$ cat src/rtl/id_ex_stage.sv
// rtl/id_ex_stage.sv - ID/EX pipeline register with load-use hazard detection.
// Optional ID_EX_PERF_EN adds stall/flush bubble counters.
module id_ex_stage #(
   parameter int XLEN   = 32,
   parameter int REG_AW = 5
) (
   input  logic              clk,
   input  logic              rst,
   input  logic [1:0]        id_aluop,
   input  logic              id_alusrc,
   input  logic              id_mtor,
   input  logic              id_regwrite,
   input  logic              id_memread,
   input  logic              id_memwrite,
   input  logic              id_branch,
   input  logic              id_valid,
   input  logic [XLEN-1:0]   id_pc,
   input  logic [XLEN-1:0]   id_rs1_data,
   input  logic [XLEN-1:0]   id_rs2_data,
   input  logic [XLEN-1:0]   id_imm,
   input  logic [REG_AW-1:0] id_rs1,
   input  logic [REG_AW-1:0] id_rs2,
   input  logic [REG_AW-1:0] id_rd,
   input  logic [3:0]        id_funct,
   input  logic              flush,
   input  logic              hold,
   output logic [1:0]        ex_aluop,
   output logic              ex_alusrc,
   output logic              ex_mtor,
   output logic              ex_regwrite,
   output logic              ex_memread,
   output logic              ex_memwrite,
   output logic              ex_branch,
   output logic              ex_valid,
   output logic [XLEN-1:0]   ex_pc,
   output logic [XLEN-1:0]   ex_rs1_data,
   output logic [XLEN-1:0]   ex_rs2_data,
   output logic [XLEN-1:0]   ex_imm,
   output logic [REG_AW-1:0] ex_rs1,
   output logic [REG_AW-1:0] ex_rs2,
   output logic [REG_AW-1:0] ex_rd,
   output logic [3:0]        ex_funct,
`ifdef ID_EX_PERF_EN
   output logic [31:0]       perf_stall_cnt,
   output logic [31:0]       perf_flush_cnt,
`endif
   output logic              stall
);

   typedef struct packed {
      logic [1:0]        aluop;
      logic              alusrc;
      logic              mtor;
      logic              regwrite;
      logic              memread;
      logic              memwrite;
      logic              branch;
      logic              valid;
      logic [XLEN-1:0]   pc;
      logic [XLEN-1:0]   rs1_data;
      logic [XLEN-1:0]   rs2_data;
      logic [XLEN-1:0]   imm;
      logic [REG_AW-1:0] rs1;
      logic [REG_AW-1:0] rs2;
      logic [REG_AW-1:0] rd;
      logic [3:0]        funct;
   } ex_fields_t;

   ex_fields_t ex_q, ex_d;
   logic       stall_c;

   // A load in EX whose rd feeds the decode instruction must wait one cycle.
   assign stall_c = ex_q.valid & ex_q.memread & (ex_q.rd != '0) & id_valid &
                    ((ex_q.rd == id_rs1) | (ex_q.rd == id_rs2)) & ~flush & ~hold;
   assign stall   = stall_c;

   always_comb begin
      ex_d = ex_q;
      if (flush || stall_c) begin
         ex_d = '0;
      end else if (!hold) begin
         ex_d.aluop    = id_aluop;
         ex_d.alusrc   = id_alusrc;
         ex_d.mtor     = id_mtor;
         ex_d.regwrite = id_regwrite & id_valid;
         ex_d.memread  = id_memread  & id_valid;
         ex_d.memwrite = id_memwrite & id_valid;
         ex_d.branch   = id_branch   & id_valid;
         ex_d.valid    = id_valid;
         ex_d.pc       = id_pc;
         ex_d.rs1_data = id_rs1_data;
         ex_d.rs2_data = id_rs2_data;
         ex_d.imm      = id_imm;
         ex_d.rs1      = id_rs1;
         ex_d.rs2      = id_rs2;
         ex_d.rd       = id_rd;
         ex_d.funct    = id_funct;
      end
   end

   always_ff @(posedge clk or posedge rst) begin
      if (rst) ex_q <= '0;
      else     ex_q <= ex_d;
   end

   assign ex_aluop    = ex_q.aluop;
   assign ex_alusrc   = ex_q.alusrc;
   assign ex_mtor     = ex_q.mtor;
   assign ex_regwrite = ex_q.regwrite;
   assign ex_memread  = ex_q.memread;
   assign ex_memwrite = ex_q.memwrite;
   assign ex_branch   = ex_q.branch;
   assign ex_valid    = ex_q.valid;
   assign ex_pc       = ex_q.pc;
   assign ex_rs1_data = ex_q.rs1_data;
   assign ex_rs2_data = ex_q.rs2_data;
   assign ex_imm      = ex_q.imm;
   assign ex_rs1      = ex_q.rs1;
   assign ex_rs2      = ex_q.rs2;
   assign ex_rd       = ex_q.rd;
   assign ex_funct    = ex_q.funct;

`ifdef ID_EX_PERF_EN
   logic [31:0] perf_stall_cnt_q, perf_flush_cnt_q;

   always_ff @(posedge clk or posedge rst) begin
      if (rst) begin
         perf_stall_cnt_q <= '0;
         perf_flush_cnt_q <= '0;
      end else begin
         if (stall_c) perf_stall_cnt_q <= perf_stall_cnt_q + 32'd1;
         if (flush)   perf_flush_cnt_q <= perf_flush_cnt_q + 32'd1;
      end
   end

   assign perf_stall_cnt = perf_stall_cnt_q;
   assign perf_flush_cnt = perf_flush_cnt_q;
`endif

endmodule
$ cat config.mk
export PLATFORM = ihp-sg13g2
export DESIGN_NAME = id_ex_stage
export DESIGN_NICKNAME = d
export VERILOG_FILES = /design/src/rtl/id_ex_stage.sv
export SDC_FILE = /design/constraint.sdc
export NUM_CORES = 1
export LEC_CHECK = 0
export CAP_MARGIN = 20
export CORE_MARGIN = 17
export CORE_UTILIZATION = 30
export CTS_BUF_LIST = sg13g2_buf_8
export DETAILED_ROUTE_END_ITERATION = 12
export DONT_BUFFER_PORTS = 1
export SYNTH_ARGS = -nofsm -noshare
export SYNTH_HDL_FRONTEND = slang
export SYNTH_SLANG_ARGS = --single-unit
$ cat constraint.sdc
create_clock -name clk -period 6.2 [get_ports clk]
set_input_delay 1.24 -clock clk [delete_from_list [all_inputs] [get_ports clk]]
set_output_delay 1.24 -clock clk [all_outputs]
set_load 0.005 [all_outputs]
==> results of run 1 <==
where the power goes:
| group | switching [mW] | internal, mW |
|---|---|---|
| clock network | 0.319 | 0.580 |
| logic | 0.0561 | 0.0365 |
| registers | 0.0300 | 1.42 |
state kept, by name, indices dropped and copies added, names as in the netlist:
name	cells
ex_memread	1
ex_funct	4
ex_memwrite	1
ex_mtor	1
ex_rs2_data	32
ex_alusrc	1
ex_rs1_data	32
ex_pc	32
ex_regwrite	1
ex_imm	32
ex_aluop	2
ex_rd	5
ex_rs2	5
ex_rs1	5
ex_valid	1
ex_branch	1
area by class of cell:
type | count | area (um^2) | share of cell area [%]
Clock buffer | 49 | 1160 | 8.52
Clock inverter | 4 | 21.8 | 0.161
Inverter | 3 | 29.0 | 0.214
Multi-Input combinational cell | 484 | 4190 | 30.9
Sequential cell | 156 | 7640 | 56.3
Timing Repair Buffer | 73 | 530 | 3.91
cells in the mapped netlist:
| master | instances | area (um^2) |
|---|---|---|
| buf_2 | 4 | 36.3 |
| a22oi_1 | 5 | 54.2 |
| or4_1 | 1 | 14.5 |
| inv_1 | 2 | 10.9 |
| nor2b_1 | 1 | 9.07 |
| buf_4 | 1 | 14.5 |
| and2_1 | 151 | 1370 |
| nor2_1 | 158 | 1150 |
| dfrbpq_1 | 156 | 7640 |
| a21oi_1 | 152 | 1380 |
| xor2_1 | 10 | 145 |
| buf_8 | 5 | 118 |
| buf_16 | 11 | 499 |
| and4_1 | 1 | 14.5 |
| nor3_1 | 2 | 18.1 |
| inv_8 | 1 | 18.1 |
| o21ai_1 | 2 | 18.1 |
| nor3_2 | 1 | 16.3 |
| buf_1 | 31 | 225 |
worst min-delay path, cell delays in order (launching register included):
cell      delay (ns)
dfrbpq_1        0.21
a21oi_1         0.08
nor2_1          0.03
how the worst min path moves through the flow:
| stage | startpoint | end | cells after the start |
|---|---|---|---|
| final | ex_valid | ex_valid | 2 |
| after global routing | ex_pc[26] | ex_pc[26] | 3 |
| after CTS | ex_regwrite | ex_regwrite | 2 |
| after detailed placement | ex_regwrite | ex_regwrite | 2 |
| after global placement | ex_regwrite | ex_regwrite | 2 |
| after floorplan | ex_valid | ex_valid | 2 |
cell families (layout without fill, tap and decap cells):
family / Yosys count / after routing / share of synthesized area [%]
buffers and inverters: 55 / 129 / 7.23
flip-flops: 156 / 156 / 59.9
AND/OR/NAND/NOR: 315 / 315 / 20.3
XOR/XNOR: 10 / 10 / 1.14
AO/OA/AOI/OAI: 159 / 159 / 11.4
layer usage:
layer   track usage (%)  up-vias  part of all wire (%)
Metal5                0        -                 0.054
Metal4            0.114        2                   1.7
Metal3             11.2       76                    47
Metal2             16.1     2272                    52
Metal1                -     2532                     -
==> metrics.md, run 1 <==
| Metric | Value |
|---|---|
| Run status | finished, violations left |
| Violated checks | max-fanout violations |
| Yosys reg bits | 156 |
| Crit-path cells | xor2_1 > nor3_2 > a22oi_1 > nor3_1 |
| WP data required | 4.96 ns |
| Worst skew pair latency | 0.30 ns |
| DRT Pass-1 Iters | 4 |
| HP Class | flip-flop to flip-flop |
| Synthesized area per cell | 18.3 um^2 |
| Reg2reg start | ex_rd[2] |
| Count of hold-fix buffers inserted at cts | 0 |
| CTS buffer count | 49 |
| Max-cap violations | 0 |
| Slew @ Worst Pin | 0.346 ns |
| CP max FO | 2 |
| Fmax | 0.320 GHz |
| Worst-path clk slew | 0.03 ns |
| Largest net degree at the start of global routing | 159 |
| Pwr dens | 180 nW/um^2 |
| Initial drt markers | 275 |
| Vias per cell | 6.35 |
| Initial antenna violation count | 0 |
| Final cell count without fillers | 769 |
| Syn nets | 855 |
| Yosys warnings | 1 |
| Die width | 240 um |
| Die Area | 57700 um^2 |
| CTS sink count | 156 |
| CP bufs+invs | 0 |
| Max clock buf depth | 3 |
| FP Rows | 54 |
| ANT cells | 0 |
| Leak | 1840 nW |
| Post-CTS setup buffers | 0 |
| WP depth | 4 |
| Seq/Total Area, Yosys | 59.9% |
| RSZ-0062 raised after global routing | no |
| Core Box Area | 41900 um^2 |
| Metal3 Wirelength | 13800 um |
| Fraction of layout cells with a size suffix above 1 | 6.63% |
| Tap Count | 0 |
| Detailed placement HPWL | 23000 um |
| Commonest non-fill, non-tap cell in the layout | nor2_1 |
| Setup crit start | id_rs2[3] |
| Mapped Cells | 695 |
| Global-route wire length before repair | 42500 um |
| Worst path top cell family by delay | simple AND/OR/NAND/NOR gates |
| Finished Cell Area | 13600 um^2 |
| Port-buffer cells | 0 |
| Setup Viol. Count Final | 0 |
| Tcrit/Tclk final | 50.4% |
| Post-synth cell types | 19 |
| Slew headroom | 86.2% |
| Clock root buffer | buf_8 |
| Max Slew Vio Count | 0 |
| Residual DRC count | 0 |
| Number of global-route vias before repair | 5065 |
| WL/cell | 38.6 um |
| Worst Setup Path Type | input pin to output pin |
| Worst setup SP type | input pin |
| Fillers | 2708 |
| Worst setup endpoint | stall |
| Initial Utilization | 30.4% |
| Setup WS post-layout | 3.08 ns |
| Post-place instance area | 12400 um^2 |
| Max-fanout violation count | 1 |
| Gpl congestion | 0.565 |
| Total track usage | 6.71% |
| Post-CTS Resized | 0 |
| Routed Wire Length | 29600 um |
| Design Power | 2.44 mW |
| Tmin final | 3.12 ns |
| Final antenna-violating net count | 0 |
| Worst R2R Setup Slack | 3.96 ns |
| Pre-CTS WS | 3.01 ns |
| Die Y | 240 um |
| Most frequent cells in the layout | nor2_1, dfrbpq_1, a21oi_1, and2_1, buf_1 |
| Layout Nets | 927 |
| Total grt overflow | 0 |
| I/O Pins | 317 |
| Htree depth | 5 |
| Synth-to-layout area growth | 6.39% |
| Worst Skew | 0.00616 ns |
| WL Metal2 | 15300 um |
| VDD IR max | 1.12 mV |
| Metal4 WL | 505 um |
| Max incr delay on CP | 0.23 ns |
| Synth Cell Area | 12700 um^2 |
| R2r endpoint | ex_rs1_data[19] |
| Hold_ws | 0.358 ns |
| Crit path DAT | 1.88 ns |
| DR vias | 4882 |
| Final core occ | 32.3% |
| Slowest CP cell | nor3_1 |
| CTS tree | built |
| R2r worst-path depth | 10 |
| CP endpoint kind | output pin |
| Setup TNS | 0 ns |
| Hold Violations, Final | 0 |
| Placed Cells incl. Taps | 716 |
No activity file was read; power rests on OpenSTA's default activity.
==> inputs of run 2 (changes only) <==
clock period = 3.25 ns   (was 6.2 ns; I/O delays follow)
==> metrics.md, run 2 (same netlist as run 1, synthesis figures left out) <==
| Metric | Value |
|---|---|
| Slew headroom | 82.2% |
| HP Class | flip-flop to flip-flop |
| Flop pwr share | 59.5% |
| DR vias | 4775 |
| Commonest non-fill, non-tap cell in the layout | nor2_1 |
| ANT cells | 0 |
| Core Box Area | 41900 um^2 |
| Most frequent cells in the layout | nor2_1, dfrbpq_1, a21oi_1, and2_1, buf_1 |
| Worst Hold Path Cells | 2 |
| Max clock buf depth | 3 |
| Design Power | 4.65 mW |
| Fraction of layout cells with a size suffix above 1 | 6.99% |
| WL/cell | 38.0 um |
| CP endpoint kind | output pin |
| Worst R2R Setup Slack | 1.26 ns |
| Tap Count | 0 |
| Hold Violations, Final | 0 |
| Worst skew pair latency | 0.30 ns |
| Fillers | 2734 |
| VDD IR max | 2.82 mV |
| Count of hold-fix buffers inserted at cts | 0 |
| FP Rows | 54 |
| Final antenna-violating net count | 0 |
| Hold_ws | 0.354 ns |
| DRT Pass-1 Iters | 4 |
| Crit path DAT | 1.35 ns |
| Finished Cell Area | 13600 um^2 |
| WL Metal2 | 15100 um |
| Initial Utilization | 30.4% |
| CP max FO | 5 |
| Number of global-route vias before repair | 5094 |
| Gpl congestion | 0.570 |
| Internal | 3.89 mW |
| CTS buffer count | 49 |
| Residual DRC count | 0 |
| Clock root buffer | buf_8 |
| Tmin final | 2.00 ns |
| Max-cap violations | 0 |
| Final cell count without fillers | 772 |
| Total track usage | 6.67% |
| Metal3 Wirelength | 13900 um |
| Die width | 240 um |
| Slew @ Worst Pin | 0.447 ns |
| Post-CTS Resized | 0 |
| Max Slew Vio Count | 0 |
| Placed Cells incl. Taps | 719 |
| Largest net degree at the start of global routing | 159 |
| Initial antenna violation count | 0 |
| Post-place instance area | 12400 um^2 |
| Switch Pwr | 0.761 mW |
| Global-route wire length before repair | 42300 um |
| Metal4 WL | 331 um |
| CTS tree | built |
| Worst-path clk slew | 0.03 ns |
| Layout Nets | 930 |
| Run status | finished, violations left |
| Worst setup SP type | flip-flop |
| Die Y | 240 um |
| I/O Pins | 317 |
| Leak | 1840 nW |
| Worst Skew | 0.00681 ns |
| WP data required | 2.60 ns |
| Initial drt markers | 228 |
| Die Area | 57700 um^2 |
| Setup WS post-layout | 1.25 ns |
| Final core occ | 32.4% |
| R2r worst-path depth | 8 |
| Top routing layer used | Metal4 |
| Total grt overflow | 0 |
| RSZ-0062 raised after global routing | no |
| Fmax | 0.500 GHz |
| Sw Ratio | 16.4% |
| Violated checks | max-fanout violations |
| Pwr dens | 342 nW/um^2 |
| Worst Setup Path Type | flip-flop to output pin |
| Htree depth | 5 |
| Setup TNS | 0 ns |
| Max-fanout violation count | 1 |
| CTS sink count | 156 |
| Synth-to-layout area growth | 6.60% |
| Worst Hold End | ex_valid |
| Comb pwr share | 3.8% |
| Tcrit/Tclk final | 61.5% |
| Port-buffer cells | 0 |
| Reg2reg start | ex_rd[3] |
| Post-CTS setup buffers | 0 |
| Vias per cell | 6.19 |
| Worst hold start | ex_valid |
| Setup Viol. Count Final | 0 |
| Detailed placement HPWL | 22900 um |
| Routed Wire Length | 29400 um |
| Clk pwr share | 36.6% |
| R2r endpoint | ex_rs1_data[14] |
| Pre-CTS WS | 0.873 ns |
==> run 2: cell count changes in the layout (fill, tap and decap cells not counted) <==
cell   delta
buf_2     +2
buf_1     +1
inv_1     -1
inv_2     +1
==> run 2: area by class of cell <==
| class | instances | area [um^2] | area share, % |
|---|---|---|---|
| Sequential cell | 156 | 7640 | 56.2 |
| Multi-Input combinational cell | 484 | 4190 | 30.8 |
| Clock buffer | 49 | 1160 | 8.50 |
| Timing Repair Buffer | 76 | 555 | 4.08 |
| Inverter | 3 | 30.8 | 0.227 |
| Clock inverter | 4 | 21.8 | 0.160 |
==> run 2: critical path: stages, from the launching register on <==
cell and delay [ns]:
dfrbpq_1 0.33, xor2_1 0.12, nor3_1 0.23, a22oi_1 0.13, nor3_1 0.24
==> run 2: worst max path at each step <==
| stage | to | startpoint | slack (ns) | cells past startpoint |
|---|---|---|---|---|
| finish | stall | ex_rd[3] | 1.25 | 4 |
| global route | ex_pc[1] | ex_rd[3] | 1.01 | 8 |
| floorplan | ex_aluop[0] | rst | 1.04 | 1 |
| detailed placement | ex_pc[5] | id_rs1[0] | 0.87 | 8 |
| CTS | ex_rs1_data[27] | ex_rd[0] | 1.15 | 8 |
| global placement | ex_pc[1] | id_rs1[0] | 0.93 | 8 |
==> run 2: power by group through the flow <==
stage	logic, mW	clock network (mW)	registers [mW]
finish	0.179	1.70	2.77
CTS	0.180	1.73	2.77
floorplan	0.178	0	2.77
global placement	0.177	0	2.79
global route	0.206	1.82	2.78
detailed placement	0.180	0	2.79
==> run 2: layer usage <==
metal   vias up  track usage, %
Metal1     2542               -
Metal2     2190            15.7
Metal3       43            11.4
Metal4        0          0.0606
Metal5        -               0
==> inputs of run 3 (changes only) <==
clock period = 1.8 ns   (was 3.25 ns; I/O delays follow)
==> metrics.md, run 3 (same netlist as run 1, synthesis figures left out) <==
| Metric | Value |
|---|---|
| Total track usage | 6.77% |
| CTS sink count | 156 |
| Tap Count | 0 |
| Residual DRC count | 0 |
| HP Class | input pin to flip-flop |
| Count of hold-fix buffers inserted at cts | 0 |
| Pwr dens | 615 nW/um^2 |
| Worst Setup Path Type | flip-flop to output pin |
| Area occupied by multi-input gates | 4190 um^2 |
| Worst path most repeated cell | nor3_1 |
| Slew headroom | 90.5% |
| Fraction of layout cells with a size suffix above 1 | 7.84% |
| Vias per cell | 6.21 |
| Hold Violations, Final | 0 |
| Gpl congestion | 0.577 |
| DRT Pass-1 Iters | 4 |
| Die Y | 240 um |
| Initial drt markers | 236 |
| Largest net degree at the start of global routing | 159 |
| Synth-to-layout area growth | 7.39% |
| Final antenna-violating net count | 0 |
| Worst path top cell family by delay | simple AND/OR/NAND/NOR gates |
| I/O Pins | 317 |
| Setup TNS | 0 ns |
| CTS tree | built |
| Initial Utilization | 30.4% |
| CP max FO | 5 |
| Detailed placement HPWL | 23100 um |
| Leak | 1830 nW |
| Max clock buf depth | 3 |
| WL/cell | 38.2 um |
| Design Power | 8.42 mW |
| Setup Viol. Count Final | 0 |
| Max incr delay on CP | 0.30 ns |
| Die Area | 57700 um^2 |
| Fmax | 0.646 GHz |
| Port-buffer cells | 0 |
| Worst-path clk slew | 0.03 ns |
| Fillers | 2729 |
| CP endpoint kind | output pin |
| Violated checks | max-fanout violations |
| VDD IR max | 4.08 mV |
| Worst setup SP type | flip-flop |
| Post-CTS Resized | 0 |
| Routed Wire Length | 29700 um |
| Post-CTS setup buffers | 0 |
| Worst skew pair latency | 0.30 ns |
| Number of global-route vias before repair | 5133 |
| Global-route wire length before repair | 42900 um |
| Most frequent cells in the layout | nor2_1, dfrbpq_1, a21oi_1, and2_1, buf_1 |
| Clock root buffer | buf_8 |
| Slowest CP cell | dfrbpq_1 |
| Commonest non-fill, non-tap cell in the layout | nor2_1 |
| WP data required | 1.44 ns |
| Layout Nets | 936 |
| Die width | 240 um |
| Crit path DAT | 1.19 ns |
| RSZ-0062 raised after global routing | no |
| Slew @ Worst Pin | 0.238 ns |
| Crit-path cells | xor2_1 > nor3_1 > a22oi_1 > nor3_1 |
| Max-cap violations | 0 |
| Max-fanout violation count | 1 |
| Tcrit/Tclk final | 86.0% |
| CP bufs+invs | 0 |
| Htree depth | 5 |
| Max Slew Vio Count | 0 |
| Hold_ws | 0.175 ns |
| Core Box Area | 41900 um^2 |
| Run status | finished, violations left |
| Initial antenna violation count | 0 |
| CTS buffer count | 49 |
| ANT cells | 0 |
| DR vias | 4831 |
| Total grt overflow | 0 |
| Tmin final | 1.55 ns |
| Worst Skew | 0.00465 ns |
| Sequential Area | 7640 um^2 |
| FP Rows | 54 |
[run 3: layout make-up]
type / count / area share [%]
multi-input cells: 484 / 30.6
clock inverters: 4 / 0.159
repair buffers: 82 / 4.76
flip-flops and latches: 156 / 55.8
inverters: 3 / 0.252
clock buffers: 49 / 8.44
[run 3: where the power goes]
part / switching (mW) / internal [mW] / total (mW)
clock: 1.09 / 2.00 / 3.09
combinational: 0.195 / 0.135 / 0.330
sequential: 0.100 / 4.90 / 5.00
total: 1.38 / 7.03 / 8.42
[run 3: path summary, 6_finish.rpt]
check,from,to,slack [ns],cells past startpoint
setup reg to reg,ex_rd[0],ex_rs1_data[28],0.32,8
hold / removal,id_rs2[2],ex_rs2[2],0.18,2
setup / recovery,ex_rd[0],stall,0.25,4
max in group asynchronous,rst,ex_rs1_data[21],1.01,3
min in group asynchronous,rst,ex_rs2[3],0.32,2
hold reg to reg,ex_memwrite,ex_memwrite,0.35,2
[run 3: metrics by stage]
step           util [%]  area [um^2]  std cells  setup slack, ns
2_1_floorplan         -        12800        695            0.551
3_3_place_gp       29.8        12500        725            0.256
5_1_grt            32.6        13700        778           0.0739
6_report           32.6        13700        778            0.252
4_1_cts            32.6        13700        778            0.165
3_5_place_dp       29.8        12500        725            0.249
[run 3: worst reg2reg max path, stage by stage (launching register included)]
cell and delay (ns):
dfrbpq_1 0.30, xor2_1 0.12, nor3_1 0.14, a22oi_1 0.10, o21ai_1 0.18, buf_4 0.18
buf_4 0.12, buf_1 0.15, nor2_1 0.07
[run 3: layer usage]
layer / routed length (um) / vias to the layer above / global-route usage, %
Metal5: 0 / - / 0
Metal4: 892 / 0 / 0.257
Metal3: 13800 / 69 / 11.2
Metal2: 15100 / 2212 / 16.1
Metal1: - / 2550 / -
